File: config.mk
export PLATFORM = ihp-sg13g2
export DESIGN_NAME = n1_pbus_fetch
export DESIGN_NICKNAME = d
export VERILOG_FILES = /design/src/rtl/n1_pbus_pkg.sv /design/src/rtl/n1_fifo_sync.sv /design/src/rtl/n1_pbus_fetch.sv
export SDC_FILE = /design/constraint.sdc
export NUM_CORES = 1
export LEC_CHECK = 0
export BUFFER_PORTS_ARGS = -buffer_cell sg13g2_buf_2
export CORE_MARGIN = 18
export CORE_UTILIZATION = 59
export DETAILED_ROUTE_END_ITERATION = 10
export PLACE_DENSITY = 0.8
export SLEW_MARGIN = 20
export SYNTH_ARGS = -nofsm -noshare
export SYNTH_HDL_FRONTEND = slang
export SYNTH_HIERARCHICAL = 1
export SYNTH_SLANG_ARGS = --single-unit
File: constraint.sdc
create_clock -name clk_i -period 2.61 [get_ports clk_i]
set_clock_uncertainty 0.1 [all_clocks]
set_input_delay 0.522 -clock clk_i [delete_from_list [all_inputs] [get_ports clk_i]]
set_output_delay 0.522 -clock clk_i [all_outputs]
set_load 0.05 [all_outputs]
File: src/rtl/n1_pbus_pkg.sv
// Shared types and constants for the N1 program-bus fetch engine.
// Latency: none (types, constants and a pure function only).
// Backpressure: not applicable.
package n1_pbus_pkg;

    // Fetch engine control state; the encoding is visible on the probe port.
    typedef enum logic [1:0] {
        ST_IDLE = 2'd0,
        ST_RUN  = 2'd1,
        ST_HALT = 2'd2
    } state_e;

    // Response kind after resolving simultaneous ack/err/rty.
    localparam logic [1:0] RESP_NONE = 2'd0;
    localparam logic [1:0] RESP_ACK  = 2'd1;
    localparam logic [1:0] RESP_RTY  = 2'd2;
    localparam logic [1:0] RESP_ERR  = 2'd3;

    // A slave asserting several response lines at once is resolved err > rty > ack.
    function automatic logic [1:0] resp_sel(input logic ack, input logic err, input logic rty);
        logic [1:0] kind;
        kind = RESP_NONE;
        if (err) begin
            kind = RESP_ERR;
        end else if (rty) begin
            kind = RESP_RTY;
        end else if (ack) begin
            kind = RESP_ACK;
        end
        return kind;
    endfunction

endpackage

File: src/rtl/n1_fifo_sync.sv
// Synchronous FIFO with clear and occupancy count; head is shown combinationally.
// Latency: a pushed word is visible at head_o the cycle after the push.
// Backpressure: push when full and pop when empty are ignored; clear beats push and pop.
module n1_fifo_sync #(
    parameter int DEPTH = 4,
    parameter int WIDTH = 33
) (
    input  logic                       clk_i,
    input  logic                       rst_i,
    input  logic                       clr_i,
    input  logic                       push_i,
    input  logic [WIDTH-1:0]           push_dat_i,
    input  logic                       pop_i,
    output logic [WIDTH-1:0]           head_o,
    output logic [$clog2(DEPTH+1)-1:0] count_o
);

    localparam int PW = $clog2(DEPTH);
    localparam int CW = $clog2(DEPTH+1);

    logic [WIDTH-1:0] mem_q [DEPTH];
    logic [PW-1:0]    wr_q;
    logic [PW-1:0]    rd_q;
    logic [CW-1:0]    cnt_q;
    logic             do_push;
    logic             do_pop;

    assign do_push = push_i && (cnt_q != CW'(DEPTH)) && !clr_i;
    assign do_pop  = pop_i && (cnt_q != '0) && !clr_i;

    // Pointer and occupancy bookkeeping; pointers wrap naturally since DEPTH is a power of two.
    always_ff @(posedge clk_i or posedge rst_i) begin
        if (rst_i) begin
            wr_q  <= '0;
            rd_q  <= '0;
            cnt_q <= '0;
        end else if (clr_i) begin
            wr_q  <= '0;
            rd_q  <= '0;
            cnt_q <= '0;
        end else begin
            if (do_push) begin
                wr_q <= wr_q + PW'(1);
            end
            if (do_pop) begin
                rd_q <= rd_q + PW'(1);
            end
            cnt_q <= cnt_q + CW'(do_push) - CW'(do_pop);
        end
    end

    // Storage needs no reset: entries are only read once counted valid.
    always_ff @(posedge clk_i) begin
        if (do_push) begin
            mem_q[wr_q] <= push_dat_i;
        end
    end

    assign head_o  = mem_q[rd_q];
    assign count_o = cnt_q;

endmodule

File: src/rtl/n1_pbus_fetch.sv
// Pipelined Wishbone program fetch with prefetch FIFO, bounded retry, error tokens and flush.
// Latency: restart to first request 1 cycle; ack to fetch_rdy_o 1 cycle.
// Backpressure: requests issue only while in-flight plus buffered words fit the FIFO.
module n1_pbus_fetch
    import n1_pbus_pkg::*;
#(
    parameter int ADR_WIDTH = 16,
    parameter int DAT_WIDTH = 16,
    parameter int DEPTH     = 4,
    parameter int RTY_MAX   = 3
) (
    input  logic                         clk_i,
    input  logic                         async_rst_i,
    output logic                         pbus_cyc_o,
    output logic                         pbus_stb_o,
    output logic [ADR_WIDTH-1:0]         pbus_adr_o,
    input  logic [DAT_WIDTH-1:0]         pbus_dat_i,
    input  logic                         pbus_ack_i,
    input  logic                         pbus_err_i,
    input  logic                         pbus_rty_i,
    input  logic                         pbus_stall_i,
    input  logic                         fetch_start_i,
    input  logic [ADR_WIDTH-1:0]         fetch_adr_i,
    input  logic                         fetch_pop_i,
    output logic                         fetch_rdy_o,
    output logic [DAT_WIDTH-1:0]         fetch_dat_o,
    output logic [ADR_WIDTH-1:0]         fetch_adr_o,
    output logic                         fetch_err_o,
    output logic [1:0]                   prb_state_o,
    output logic [$clog2(DEPTH+1)-1:0]   prb_inflight_o
);

    localparam int CW = $clog2(DEPTH+1);
    localparam int RW = (RTY_MAX < 1) ? 1 : $clog2(RTY_MAX+1);
    localparam logic [CW:0]   CRED_MAX = (CW+1)'(DEPTH);
    localparam logic [RW-1:0] RTY_LIM  = RW'(RTY_MAX);

    localparam logic [1:0] S_IDLE = ST_IDLE;
    localparam logic [1:0] S_RUN  = ST_RUN;
    localparam logic [1:0] S_HALT = ST_HALT;

    // One prefetch slot: error flag, the word's address and its data.
    typedef struct packed {
        logic                 err;
        logic [ADR_WIDTH-1:0] adr;
        logic [DAT_WIDTH-1:0] dat;
    } ent_t;

    logic [1:0]           state_q, state_d;
    logic [ADR_WIDTH-1:0] next_adr_q, next_adr_d;
    logic [CW-1:0]        inflight_q, inflight_d;
    logic [CW-1:0]        discard_q, discard_d;
    logic [RW-1:0]        rty_q, rty_d;

    logic [CW-1:0]        fifo_cnt;
    ent_t                 head_ent;
    ent_t                 push_ent;
    logic                 push;
    logic                 pop;
    logic                 stb;
    logic                 accept;
    logic [1:0]           resp_code;
    logic                 resp;
    logic                 err_evt;
    logic [ADR_WIDTH-1:0] oldest_adr;

    // Every outstanding request and every buffered word holds a FIFO slot, so overflow is impossible.
    assign stb        = (state_q == S_RUN) &&
                        (({1'b0, inflight_q} + {1'b0, fifo_cnt}) < CRED_MAX);
    assign accept     = stb && !pbus_stall_i;
    assign resp_code  = (inflight_q != '0) ? resp_sel(pbus_ack_i, pbus_err_i, pbus_rty_i)
                                           : RESP_NONE;
    assign resp       = (resp_code != RESP_NONE);
    assign oldest_adr = next_adr_q - ADR_WIDTH'(inflight_q);
    assign pop        = fetch_pop_i && (fifo_cnt != '0) && !fetch_start_i;

    // Next-state: request issue, in-order retirement, retry rewind, error halt, restart.
    always_comb begin
        state_d    = state_q;
        next_adr_d = accept ? next_adr_q + ADR_WIDTH'(1) : next_adr_q;
        inflight_d = inflight_q + CW'(accept) - CW'(resp);
        discard_d  = discard_q;
        rty_d      = rty_q;
        push       = 1'b0;
        push_ent   = '0;
        err_evt    = 1'b0;

        if (resp && !fetch_start_i) begin
            if (discard_q != '0) begin
                discard_d = discard_q - CW'(1);
            end else begin
                case (resp_code)
                    RESP_ACK: begin
                        push         = 1'b1;
                        push_ent.adr = oldest_adr;
                        push_ent.dat = pbus_dat_i;
                        rty_d        = '0;
                    end
                    RESP_RTY: begin
                        if (rty_q < RTY_LIM) begin
                            // Rewind to the retried word; everything newer is already stale.
                            rty_d      = rty_q + RW'(1);
                            next_adr_d = oldest_adr;
                            discard_d  = inflight_d;
                        end else begin
                            err_evt = 1'b1;
                        end
                    end
                    default: begin
                        err_evt = 1'b1;
                    end
                endcase
            end
        end

        if (err_evt) begin
            push         = 1'b1;
            push_ent.err = 1'b1;
            push_ent.adr = oldest_adr;
            discard_d    = inflight_d;
            rty_d        = '0;
            state_d      = S_HALT;
        end

        // Restart wins over everything: all still-owed responses become stale.
        if (fetch_start_i) begin
            push       = 1'b0;
            state_d    = S_RUN;
            next_adr_d = fetch_adr_i;
            discard_d  = inflight_d;
            rty_d      = '0;
        end
    end

    // Control registers.
    always_ff @(posedge clk_i or posedge async_rst_i) begin
        if (async_rst_i) begin
            state_q    <= S_IDLE;
            next_adr_q <= '0;
            inflight_q <= '0;
            discard_q  <= '0;
            rty_q      <= '0;
        end else begin
            state_q    <= state_d;
            next_adr_q <= next_adr_d;
            inflight_q <= inflight_d;
            discard_q  <= discard_d;
            rty_q      <= rty_d;
        end
    end

    n1_fifo_sync #(
        .DEPTH (DEPTH),
        .WIDTH ($bits(ent_t))
    ) u_fifo (
        .clk_i      (clk_i),
        .rst_i      (async_rst_i),
        .clr_i      (fetch_start_i),
        .push_i     (push),
        .push_dat_i (push_ent),
        .pop_i      (pop),
        .head_o     (head_ent),
        .count_o    (fifo_cnt)
    );

    assign pbus_stb_o     = stb;
    assign pbus_cyc_o     = stb || (inflight_q != '0);
    assign pbus_adr_o     = next_adr_q;
    assign fetch_rdy_o    = (fifo_cnt != '0);
    assign fetch_dat_o    = fetch_rdy_o ? head_ent.dat : '0;
    assign fetch_adr_o    = fetch_rdy_o ? head_ent.adr : '0;
    assign fetch_err_o    = fetch_rdy_o && head_ent.err;
    assign prb_state_o    = state_q;
    assign prb_inflight_o = inflight_q;

endmodule
==> results of run 1 <==
==> cells by family after synthesis <==
| group | share of synthesized area (%) |
|---|---|
| AO/OA/AOI/OAI | 5.05 |
| XOR/XNOR | 2.32 |
| buffers and inverters | 7.31 |
| flip-flops | 49.7 |
| multiplexers | 22.9 |
| other | 0.0446 |
| AND/OR/NAND/NOR | 12.6 |
==> Yosys cell counts (13+ instances only) <==
| cell type | number |
|---|---|
| dfrbpq_1 | 165 |
| mux2_1 | 132 |
| nor2_1 | 38 |
| nor2b_1 | 36 |
| mux4_1 | 33 |
| nand2_1 | 30 |
| a21oi_1 | 27 |
| inv_1 | 27 |
| nor3_1 | 25 |
| and2_1 | 24 |
| buf_1 | 23 |
| o21ai_1 | 23 |
| nand3_1 | 15 |
| a22oi_1 | 14 |
| xnor2_1 | 14 |
| buf_16 | 13 |
==> cell type report <==
type                    count  share of cell area [%]
repair buffers            178                    7.73
flip-flops and latches    165                    42.1
multi-input cells         497                    36.4
tie cells                 132                    4.99
clock buffers              49                    7.84
clock inverters             5                   0.142
inverters                  27                   0.766
==> power by group through the flow <==
stage          logic [mW]  clock network [mW]  registers (mW)
4_1_cts              1.12                2.68            3.80
5_1_grt              1.22                2.79            3.82
3_5_place_dp         1.11                   0            3.83
3_3_place_gp         1.10                   0            3.82
6_report             1.12                2.66            3.80
2_1_floorplan       0.805                   0            3.88
==> state kept, by name, indices dropped and copies added, names as in the netlist <==
name            cells
u_fifo/rd_q         2
u_fifo/wr_q         2
rty_q               2
prb_state_o         2
u_fifo/mem_q      132
pbus_adr_o         16
u_fifo/count_o      3
prb_inflight_o      3
discard_q           3
==> per-layer routing <==
layer   track usage, %  vias up
Metal1               -     3292
Metal5               0        -
Metal2            23.3     2766
Metal4          0.0757        0
Metal3            14.7       95
==> through the flow <==
| stage | worst slack (ns) | instance area, sq um |
|---|---|---|
| floorplan | 0.463 | 17200 |
| global placement | 0.224 | 17700 |
| detailed placement | 0.188 | 17700 |
| CTS | 0.287 | 19200 |
| global route | 0.139 | 19200 |
| finish | 0.322 | 19200 |
==> placed cells by master, fill, tap and decap left out <==
cell type / Yosys / final
a21o_1: 9 / 9
nand3b_1: 7 / 7
dfrbpq_1: 165 / 165
nand2b_2: 1 / 1
or3_1: 2 / 2
a21oi_2: 1 / 1
buf_2: 10 / 101
o21ai_1: 23 / 23
a21oi_1: 27 / 27
and4_1: 3 / 3
a22oi_1: 14 / 14
nand3_1: 15 / 15
nor2_2: 3 / 3
inv_1: 27 / 32
nor4_2: 3 / 3
mux2_2: 4 / 4
buf_4: 2 / 1
a221oi_1: 6 / 6
and3_1: 3 / 3
xor2_1: 12 / 12
nor2b_1: 36 / 36
buf_8: 7 / 33
and2_1: 24 / 24
nor4_1: 8 / 8
or2_1: 3 / 3
nor2_1: 38 / 38
xnor2_1: 14 / 14
mux4_1: 33 / 33
or4_1: 2 / 2
nand4_1: 9 / 9
nand2_1: 30 / 30
tiehi: 1 / 132
buf_1: 23 / 76
nor3_1: 25 / 25
buf_16: 13 / 16
nand2b_1: 8 / 8
nor3_2: 2 / 2
mux2_1: 132 / 132
==> worst paths after layout <==
kind | startpoint | end | slack [ns] | cells after the start
worst max-delay path | u_fifo/rd_q[0]$_DFFE_PP0P_ | fetch_adr_o[2] | 0.32 | 5
worst min-delay path | rty_q[1]$_DFFE_PP0P_ | rty_q[1]$_DFFE_PP0P_ | 0.20 | 1
worst max register to register | prb_inflight_o[0]$_DFF_PP0_ | u_fifo/mem_q[3][23]$_DFFE_PP_ | 0.37 | 12
worst min register to register | rty_q[1]$_DFFE_PP0P_ | rty_q[1]$_DFFE_PP0P_ | 0.20 | 1
max in group asynchronous | async_rst_i | pbus_adr_o[10]$_DFF_PP0_ | 1.48 | 4
min in group asynchronous | async_rst_i | discard_q[1]$_DFFE_PP0P_ | 0.37 | 2
==> summary.txt, run 1 <==
Outcome
  • Status: finished with violations
  • Failing checks: fanout limit

Power and ir drop
  • Switch share: between 20% and 30%
  • Design Power: around 7.6 mW
  • Pleak: 614 nW
  • Flop pwr share: 50.1%
  • Clk network pwr share: 35.1%
  • Logic gate share of total power: between 10 and 15%
  • Max IR drop VDD: 0.00551 V
  • P_sw: approximately 1.6 mW
  • Power density cells: between 300 and 400 mW/mm^2
  • Power Internal: about 6 mW

Synthesis
  • Most used DFF post-synth: dfrbpq_1
  • Syn avg cell area: 21.8 sq um
  • Dominant cell type by area after synthesis: dfrbpq_1
  • Area share of the largest cell type after synthesis: around half
  • Post-synthesis cell count: 745
  • Seq cells post-synth: around 170
  • Synth warn: 4
  • Post-synthesis sequential area ratio: 49.7%
  • Post-synthesis cell area: 0.0163 sq mm
  • Area contributors post-synth: dfrbpq_1, mux2_1, mux4_1
  • Synth unique cells: 38

Critical path
  • CP Data Arrival Time: 1.67 ns
  • Critical path class: flip-flop to primary output
  • CP required: 1.99 ns
  • WP buf/inv: 3
  • CP delay by family, top: buffers and inverters
  • CP startpoint kind: flip-flop
  • Critical path peak fanout: 8
  • CP Capture Type: primary output
  • Slowest stage cell, crit path: buf_1
  • Crit path cell chain: buf_4 -> buf_1 -> mux4_1 -> nor2b_1 -> buf_2
  • Max stage delay on crit path: between 0.3 and 0.4 ns

GRT
  • Initial antenna violation count: 0
  • Number of global-route vias before repair: 6675
  • First-pass GRT wire length: between 40000 and 50000 microns
  • GRT Overall Usage: under 10%
  • Grt total ovfl: 0
  • Pin count of the biggest net entering global routing: 17

Finish
  • Final core occ: 71.3%
  • Diode count: 0
  • P&R area growth vs syn: 18.0%
  • Fraction of layout cells with a size suffix above 1: between 10% and 20%
  • Register area: 0.00808 sq mm
  • Area of the multi-input gates: between 0.006 and 0.007 sq mm
  • Non-filler cells, final: 1053
  • Nets: ~1100
  • Filler cell count in the final layout: about 1200

Routing
  • First-pass iteration count of the detailed router: 4
  • Via-to-Cell Ratio: 5.84
  • Top Layer Used: Metal4
  • Via Count: 6153
  • DR WL Metal4: 547 microns
  • Metal2 WL: 15000 microns
  • DRC viols: 0
  • Post-DR wirelength/cell: 26.6 microns
  • Routed WL: 28000 microns
  • Iteration-0 DRC Markers: 333
  • DR WL Metal3: between 10000 and 15000 microns
  • ANT nets after route: 0

Clock tree
  • Worst skew pair latency: about 0.37 ns
  • CTS tree: done
  • Root buffer cell: buf_8
  • CTS Buffer Depth: 3
  • Setup bufs post-CTS: 0
  • Total CTS buffers: a little under 50
  • Hold buffer count at CTS: 0
  • Clock sink total: 165
  • Htree depth: 5
  • Post-CTS sizing: 0
  • Clk slew on worst S/H paths: 0.03 ns

STA
  • Worst hold margin: 0.196 ns
  • Final Cycle Share: 87.7%
  • Final TNS setup: 0 ns
  • Minimum clock period after layout: roughly 2.3 ns
  • Hold Fails Final Rpt: 0
  • Actual slew at the worst max-slew pin: 0.422 ns
  • Pins over their fanout limit: 1
  • Unrepaired setup endpoints after global routing: no
  • Slew Viols, Final: 0
  • Fmax: approximately 440 MHz
  • Setup violations, final: 0
  • Worst slew margin: 83.2%

Die
  • Placeable Area: 0.0269 sq mm
  • Die area: about 0.04 sq mm
  • Io pins: 97
  • Die Width: 202 microns
  • # Taps: 0
  • FP Rows: 43
  • Die height: slightly above 200 microns
  • Starting Density: about three fifths

Placement
  • Post-placement cell count: 999
  • Final GP Congestion: 0.523
  • Port buffer count: 96
  • Post-DP HPWL: around 21000 microns

Run
  • Maxcap violations: 0

Hold path
  • HP Class: flip-flop to flip-flop
Note: power is estimated with default switching activity, not from simulation.
==> inputs of run 2 (changes only) <==
Settings changed: SETUP_SLACK_MARGIN set to 0.4.
==> run 2 against run 1 <==
  * The flow still finishes with violations (fanout limit)
  * Via count rose by 1.3%
  * Combinational power hardly changed
  * Fmax is 9.0% higher
  * Critical path depth unchanged
  * Hold slack barely moved
  * Setup slack better by 0.19 ns
  * First-iteration DRC count fell by 7.2%
  * Non-clock buffer count rose by 9
  * Sequential cell count unchanged
  * Routed wire length is 0.66% higher
==> summary.txt, run 2 (synthesis gave the netlist of run 1 again) <==
Outcome
  • Status: finished with violations (unchanged)
  • Failing checks: fanout limit (unchanged)

Clock tree
  • Worst skew pair latency: 0.37 ns (about the same)
  • CTS tree: done (unchanged)
  • CTS Buffer Depth: 3 (unchanged)
  • Htree depth: 5 (unchanged)
  • Clock sink total: 165 (unchanged)
  • Total CTS buffers: 49 (unchanged)
  • Clk slew on worst S/H paths: 0.03 ns (about the same)
  • Root buffer cell: buf_8 (unchanged)

Power and ir drop
  • Power density cells: 394 mW/mm^2 (was 395 mW/mm^2)
  • P_sw: 1.62 mW (was 1.60 mW)
  • Clk network pwr share: 35.0% (was 35.1%)
  • Power Internal: 5.99 mW (was 5.97 mW)
  • Logic gate share of total power: 15.1% (was 14.8%)
  • Pleak: 610 nW (was 614 nW)
  • Flop pwr share: 50.0% (was 50.1%)
  • Max IR drop VDD: 0.00569 V (was 0.00551 V)
  • Switch share: 21.2% (about the same)

Routing
  • Iteration-0 DRC Markers: 309 (was 333)
  • Via-to-Cell Ratio: 5.87 (was 5.84)
  • DR WL Metal3: 12500 microns (was 12400 microns)
  • Via Count: 6232 (was 6153)
  • DR WL Metal4: 485 microns (was 547 microns)
  • Metal2 WL: 15200 microns (was 15000 microns)
  • DRC viols: 0 (unchanged)
  • Routed WL: 28200 microns (was 28000 microns)
  • First-pass iteration count of the detailed router: 4 (unchanged)
  • ANT nets after route: 0 (unchanged)
  • Post-DR wirelength/cell: 26.5 microns (was 26.6 microns)

STA
  • Final TNS setup: 0 ns (unchanged)
  • Worst slew margin: 84.9% (was 83.2%)
  • Final Cycle Share: 80.4% (was 87.7%)
  • Pins over their fanout limit: 1 (unchanged)
  • Actual slew at the worst max-slew pin: 0.378 ns (was 0.422 ns)
  • Setup violations, final: 0 (unchanged)
  • Minimum clock period after layout: 2.10 ns (was 2.29 ns)
  • Hold Fails Final Rpt: 0 (unchanged)
  • Slew Viols, Final: 0 (unchanged)
  • Fmax: 476 MHz (was 437 MHz)
  • Unrepaired setup endpoints after global routing: no (unchanged)

Critical path
  • CP required: 1.99 ns (about the same)
  • Worst Reg2Reg Path Length in Cells: 10 (was 12)
  • CP Data Arrival Time: 1.48 ns (was 1.67 ns)
  • Worst R2R Setup Slack: 0.60 ns (was 0.37 ns)
  • Worst Setup SP: u_fifo/rd_q[0]$_DFFE_PP0P_ (unchanged)
  • R2r endpoint: u_fifo/mem_q[1][26]$_DFFE_PP_ (was u_fifo/mem_q[3][23]$_DFFE_PP_)
  • CP Capture Type: primary output (unchanged)
  • CP startpoint kind: flip-flop (unchanged)
  • Critical path peak fanout: 8 (unchanged)
  • Critical path class: flip-flop to primary output (unchanged)
  • Critical path destination: fetch_adr_o[5] (was fetch_adr_o[2])
  • Worst r2r src: prb_inflight_o[2]$_DFF_PP0_ (was prb_inflight_o[0]$_DFF_PP0_)

GRT
  • First-pass GRT wire length: 44600 microns (was 44500 microns)
  • Pin count of the biggest net entering global routing: 17 (unchanged)
  • Grt total ovfl: 0 (unchanged)
  • GRT Overall Usage: 9.29% (was 9.27%)
  • Initial antenna violation count: 0 (unchanged)
  • Number of global-route vias before repair: 6673 (was 6675)

Die
  • Die height: 202 microns (unchanged)
  • Die Width: 202 microns (unchanged)
  • Die area: 0.0408 sq mm (unchanged)
  • Placeable Area: 0.0269 sq mm (unchanged)
  • Io pins: 97 (unchanged)
  • Starting Density: 60.4% (unchanged)
  • FP Rows: 43 (unchanged)
  • # Taps: 0 (unchanged)

Hold path
  • HP Class: flip-flop to flip-flop (unchanged)

Placement
  • Port buffer count: 96 (unchanged)
  • Final GP Congestion: 0.523 (unchanged)
  • Post-DP HPWL: 21000 microns (unchanged)

Finish
  • P&R area growth vs syn: 18.6% (was 18.0%)
  • Filler cell count in the final layout: 1170 (was 1176)
  • Most frequent cells in the layout: dfrbpq_1, mux2_1, tiehi (unchanged)
  • Most flops, register: u_fifo/mem_q (unchanged)
  • Commonest non-fill, non-tap cell in the layout: dfrbpq_1 (unchanged)
  • Register area: 0.00808 sq mm (unchanged)
  • Diode count: 0 (unchanged)
  • Fraction of layout cells with a size suffix above 1: 17.4% (was 15.7%)
  • Area of the multi-input gates: 0.00699 sq mm (unchanged)
  • Nets: 1099 (was 1090)
  • Final core occ: 71.7% (was 71.3%)
  • Max reg flops: 132 (unchanged)

Run
  • Maxcap violations: 0 (unchanged)
-- run 2: cell types whose count changed in the layout (fill, tap and decap cells not counted) --
cell and change:
buf_1 -10, buf_2 +18, buf_4 +1, inv_1 -1
inv_2 +1
-- run 2: layout make-up --
type	instances	share of cell area, %
clock buffers	49	7.80
inverters	27	0.771
flip-flops and latches	165	41.9
repair buffers	187	8.23
clock inverters	5	0.141
multi-input cells	497	36.2
tie cells	132	4.96
-- run 2: per-layer routing --
metal	share of wire, %	vias to the layer above	global-route usage, %
Metal5	0	-	0
Metal2	54	2834	23.5
Metal1	-	3308	-
Metal3	44	90	14.7
Metal4	1.7	0	0.0216
-- run 2: repair_timing --
| item | in CTS | in global routing |
|---|---|---|
| setup buffers | 2 | 7 |
| endpoints found under the setup margin | 56 | 109 |
| hold buffers | 0 | 0 |
| resized for setup | 6 | 13 |
| pin swaps | 1 | 3 |
-- run 2: metrics by stage --
step,std cells,setup WS (ns),power (mW),hold slack [ns],cell area [sq um]
floorplan,876,0.463,4.69,0.171,17200
global placement,999,0.224,4.92,0.189,17700
detailed placement,999,0.188,4.94,0.192,17700
CTS,1055,0.399,7.60,0.197,19200
global route,1062,0.402,7.85,0.191,19300
finish,1062,0.511,7.61,0.196,19300
-- run 2: worst min-delay path by stage --
| stage | cells after the start | slack, ns | end | start |
|---|---|---|---|---|
| final | 1 | 0.20 | rty_q[1]$_DFFE_PP0P_ | rty_q[1]$_DFFE_PP0P_ |
| after detailed placement | 1 | 0.19 | rty_q[1]$_DFFE_PP0P_ | rty_q[1]$_DFFE_PP0P_ |
| after CTS | 3 | 0.20 | pbus_adr_o[11]$_DFF_PP0_ | fetch_adr_i[11] |
| after global routing | 3 | 0.19 | pbus_adr_o[0]$_DFF_PP0_ | fetch_adr_i[0] |
| after global placement | 1 | 0.19 | rty_q[1]$_DFFE_PP0P_ | rty_q[1]$_DFFE_PP0P_ |
| after floorplan | 1 | 0.17 | rty_q[1]$_DFFE_PP0P_ | rty_q[1]$_DFFE_PP0P_ |
-- run 2: critical path, stage by stage (launching register included) --
cell and delay (ns):
dfrbpq_1 0.21, buf_4 0.16, buf_2 0.21, mux4_1 0.30
nor2b_1 0.08, buf_2 0.14
-- run 2: power by group through the flow --
| stage | combinational (mW) | clock (mW) | sequential (mW) |
|---|---|---|---|
| final | 1.15 | 2.66 | 3.80 |
| after global routing | 1.24 | 2.79 | 3.82 |
| after detailed placement | 1.11 | 0 | 3.83 |
| after global placement | 1.10 | 0 | 3.82 |
| after floorplan | 0.805 | 0 | 3.88 |
| after CTS | 1.12 | 2.68 | 3.80 |
==> inputs of run 3 (changes only) <==
Settings changed: ABC_AREA set to 1.
Clock period 2.61 ns to 2 ns, I/O delays scaled along.
==> run 3 against run 2 <==
  * The run now fails in global routing
  * Synthesized cell count up 41%
  * Area after synthesis down 3.2%
==> summary.txt, run 3 <==
Outcome
  • Status: did not finish (was finished with violations)
  • Exit stage: global routing
  • Error msg: [ERROR DPL-0033] detailed placement checks failed during check placement.

Die
  • Die height: 199 microns (was 202 microns)
  • Starting Density: 60.9% (was 60.4%)
  • Io pins: 97 (unchanged)
  • Die Width: 199 microns (was 202 microns)
  • FP Rows: 42 (was 43)

STA
  • Worst endpoint type: register data pin
  • Post-GRT worst EP: u_fifo/mem_q[3][17]$_DFFE_PP_/D

Synthesis
  • Most frequent cell after synthesis: nand2_1 (was dfrbpq_1)
  • Area contributors post-synth: dfrbpq_1, nand2_1, o21ai_1 (was dfrbpq_1, mux2_1, mux4_1)
  • Synth warn: 4 (unchanged)
  • Post-synthesis sequential area ratio: 51.4% (was 49.7%)
  • Seq cells post-synth: 165 (unchanged)
  • Post-synthesis cell area: 0.0157 sq mm (was 0.0163 sq mm)
  • Top cells by count, synth: nand2_1, dfrbpq_1, o21ai_1 (was dfrbpq_1, mux2_1, nor2_1)
  • Area share of the largest cell type after synthesis: 51.4% (was 49.7%)
  • Post-synthesis cell count: 1047 (was 745)
  • Most used DFF post-synth: dfrbpq_1 (unchanged)
  • Syn avg cell area: 15.0 sq um (was 21.8 sq um)
  • Synth unique cells: 29 (was 38)
  • Dominant cell type by area after synthesis: dfrbpq_1 (unchanged)

Clock tree
  • Clock sink total: 165 (unchanged)
  • CTS Buffer Depth: 3 (unchanged)
  • Total CTS buffers: 49 (unchanged)
  • Root buffer cell: buf_8 (unchanged)
  • Htree depth: 5 (unchanged)

Placement
  • Final GP Congestion: 0.552 (was 0.523)
  • Post-DP HPWL: 22900 microns (was 21000 microns)
  • Port buffer count: 96 (unchanged)

GRT
  • Initial antenna violation count: 0
  • Pin count of the biggest net entering global routing: 17
run 3: repair_timing:
action	CTS
hold buffers	0
setup endpoints to repair	188
cloned	0
setup buffers	113
resized for setup	367
pin swaps	56
run 3: logic make-up after synthesis:
kind of cell              Yosys count  share of synthesized area [%]
other                               1                         0.0461
xor gates and xnor gates           21                           1.94
and+or+nand+nor                   392                           20.1
DFF                               165                           51.4
AOI/OAI and AO/OA                 311                           18.5
buffers and inverters             157                           8.06
run 3: through the flow:
step	instances	instance area, sq um	setup slack, ns	setup TNS [ns]
after detailed placement	1338	18100	-0.0209	-0.0260
after CTS	1505	23100	0.0517	0
after floorplan	1178	17200	0.0431	0
after global placement	1338	18100	0.0480	0
==> inputs of run 4 (changes only) <==
Settings changed: CORE_UTILIZATION 59 to 40, PLACE_DENSITY 0.8 to unset, PLACE_DENSITY_LB_ADDON set to 0.15, SETUP_SLACK_MARGIN 0.4 to unset.
==> run 4 against run 3 <==
  * Area after synthesis is the same
  * The flow now finishes, with violations (fanout limit)
  * Synthesized cell count is the same
==> summary.txt, run 4 <==
Critical path
  • CP startpoint kind: flip-flop
  • CP Capture Type: flip-flop
  • Max stage delay on crit path: about 0.19 ns
  • CP Data Arrival Time: 2.08 ns
  • Critical path's most frequent cell: nand3_1
  • Slowest stage cell, crit path: dfrbpq_1
  • CP required: 2.17 ns
  • Crit path cell chain: inv_2 -> nor2_2 -> nand3_1 -> nor3_2 -> nand3_1 -> nor3_2 -> nand3_1 -> nor3_2 -> nand3_1 -> nor3_2 -> nand3_1 -> nand2_1 -> nand2_1 -> nand2_1 -> nand3_1 -> nand2_1
  • Critical path class: flip-flop to flip-flop
  • Critical path peak fanout: 3

Routing
  • Post-DR wirelength/cell: 21.7 microns
  • First-pass iteration count of the detailed router: 4
  • DRC viols: 0
  • Routed WL: 30700 microns
  • ANT nets after route: 0
  • Via-to-Cell Ratio: around 5.3
  • Iteration-0 DRC Markers: between 300 and 400
  • Via Count: 7484

Finish
  • Final core occ: slightly above 50%
  • Non-filler cells, final: around 1400
  • Finished Cell Area: 0.0200 sq mm
  • Most flops, register: u_fifo/mem_q
  • Max reg flops: 132
  • Commonest non-fill, non-tap cell in the layout: nand2_1
  • P&R area growth vs syn: 27.0%
  • Fraction of layout cells with a size suffix above 1: 19.3%
  • Diode count: 0
  • Nets: roughly 1500
  • Most frequent cells in the layout: nand2_1, o21ai_1, dfrbpq_1

Die
  • Io pins: 97 (unchanged)
  • Starting Density: 40.5% (was 60.9%)
  • Die Width: 234 microns (was 199 microns)
  • Placeable Area: 0.0389 sq mm
  • # Taps: 0
  • Die height: 234 microns (was 199 microns)
  • FP Rows: 52 (was 42)
  • Die area: roughly 0.055 sq mm

Power and ir drop
  • Design Power: 9.83 mW
  • Max IR drop VDD: 0.00741 V
  • Pleak: between 1000 and 1500 nW
  • Power density cells: 492 mW/mm^2

Run
  • Maxcap violations: 0

Clock tree
  • Root buffer cell: buf_8 (unchanged)
  • Htree depth: 5 (unchanged)
  • Worst skew pair latency: 0.39 ns
  • CTS Buffer Depth: 3 (unchanged)
  • CTS tree: done
  • Clk slew on worst S/H paths: roughly 0.030 ns
  • Total CTS buffers: 49 (unchanged)
  • Clock sink total: 165 (unchanged)

STA
  • Final Worst Setup Slack: 0.0921 ns
  • Pins over their fanout limit: 1
  • Final Cycle Share: 95.4%
  • Slew Viols, Final: 0
  • Worst hold margin: 0.0779 ns
  • Worst slew margin: 91.1%
  • Minimum clock period after layout: 1.91 ns
  • Hold Fails Final Rpt: 0
  • Final TNS setup: 0 ns
  • Unrepaired setup endpoints after global routing: yes
  • Setup violations, final: 0
  • Actual slew at the worst max-slew pin: 0.224 ns
  • Fmax: 524 MHz

Synthesis
  • Area share of the largest cell type after synthesis: 51.4% (unchanged)
  • Post-synthesis sequential area ratio: 51.4% (unchanged)
  • Syn avg cell area: 15.0 sq um (unchanged)
  • Most used DFF post-synth: dfrbpq_1 (unchanged)
  • Dominant cell type by area after synthesis: dfrbpq_1 (unchanged)
  • Seq cells post-synth: 165 (unchanged)
  • Synth warn: 4 (unchanged)
  • Top cells by count, synth: nand2_1, dfrbpq_1, o21ai_1 (unchanged)
  • Synth unique cells: 29 (unchanged)
  • Post-synthesis cell area: 0.0157 sq mm (unchanged)
  • Post-synthesis cell count: 1047 (unchanged)
  • Area contributors post-synth: dfrbpq_1, nand2_1, o21ai_1 (unchanged)
  • Most frequent cell after synthesis: nand2_1 (unchanged)

Outcome
  • Status: finished with violations (was did not finish)
  • Failing checks: fanout limit

GRT
  • Grt total ovfl: 0
  • Initial antenna violation count: 0
  • Number of global-route vias before repair: 7747
  • GRT Overall Usage: 7.41%
  • First-pass GRT wire length: between 40000 and 50000 microns
  • Pin count of the biggest net entering global routing: 17

Placement
  • Post-placement cell count: 1339 (was 1338)
  • Port buffer count: 96 (unchanged)
  • DP Worst Slack: -0.0243 ns (was -0.0209 ns)
  • Post-DP HPWL: 23500 microns (was 22900 microns)
  • Post-DP Area: 0.0180 sq mm (was 0.0181 sq mm)
  • Final GP Congestion: 0.521 (was 0.552)

Hold path
  • HP Class: primary input to flip-flop
## run 4: cell counts after synthesis
No cell type changed its count.
## run 4: final timing paths
path / start / to / cells after the start / slack (ns)
max: prb_state_o[0]$_DFFE_PP0P_ / pbus_adr_o[14]$_DFF_PP0_ / 16 / 0.09
max in group asynchronous: async_rst_i / rty_q[1]$_DFFE_PP0P_ / 4 / 1.15
min in group asynchronous: async_rst_i / pbus_adr_o[6]$_DFF_PP0_ / 2 / 0.23
min: fetch_adr_i[11] / pbus_adr_o[11]$_DFF_PP0_ / 3 / 0.08
min reg2reg: u_fifo/mem_q[3][25]$_DFFE_PP_ / u_fifo/mem_q[3][25]$_DFFE_PP_ / 2 / 0.19
max reg2reg: prb_state_o[0]$_DFFE_PP0P_ / pbus_adr_o[14]$_DFF_PP0_ / 16 / 0.09
## run 4: cell type report
cell class | count | area (sq um)
inverters | 94 | 539
clock inverters | 5 | 27.2
multi-input cells | 724 | 6450
tie cells | 132 | 958
clock buffers | 49 | 1500
fillers | 2316 | 18900
flip-flops and latches | 165 | 8100
repair buffers | 246 | 2420
## run 4: metal layers
layer / wire, microns / GRT usage (%) / part of all wire (%) / up-vias
Metal1: - / - / - / 4183
Metal3: 14900 / 13.3 / 49 / 71
Metal2: 15400 / 16.7 / 50 / 3230
Metal5: 0 / 0 / 0 / -
Metal4: 358 / 0 / 1.2 / 0
## run 4: cells by family (layout without fill, tap and decap cells)
family,count (synthesis),after routing,share of synthesized area [%]
simple gates,392,392,20.1
buf+inv,157,394,8.06
flops,165,165,51.4
other cells,1,132,0.0461
compound gates,311,311,18.5
xor+xnor,21,21,1.94
## run 4: worst max-delay path, delay by kind of cell, from the launching register on
kind	cells	cell delay, ns
buffers and inverters	1	0.04
DFF	1	0.19
and+or+nand+nor	15	1.49
## run 4: power breakdown
group          switching (mW)  total [mW]  internal (mW)
registers               0.139        4.95           4.81
logic                   0.863        1.39          0.529
clock network            1.11        3.49           2.38
## run 4: what timing repair did
item                       CTS  global route
setup endpoints to repair   31           160
setup buffers                0            22
pin swaps                    0            17
resized for setup           21            45
cloned                       0             0
hold endpoints to repair     0             0
hold buffers                 0             0
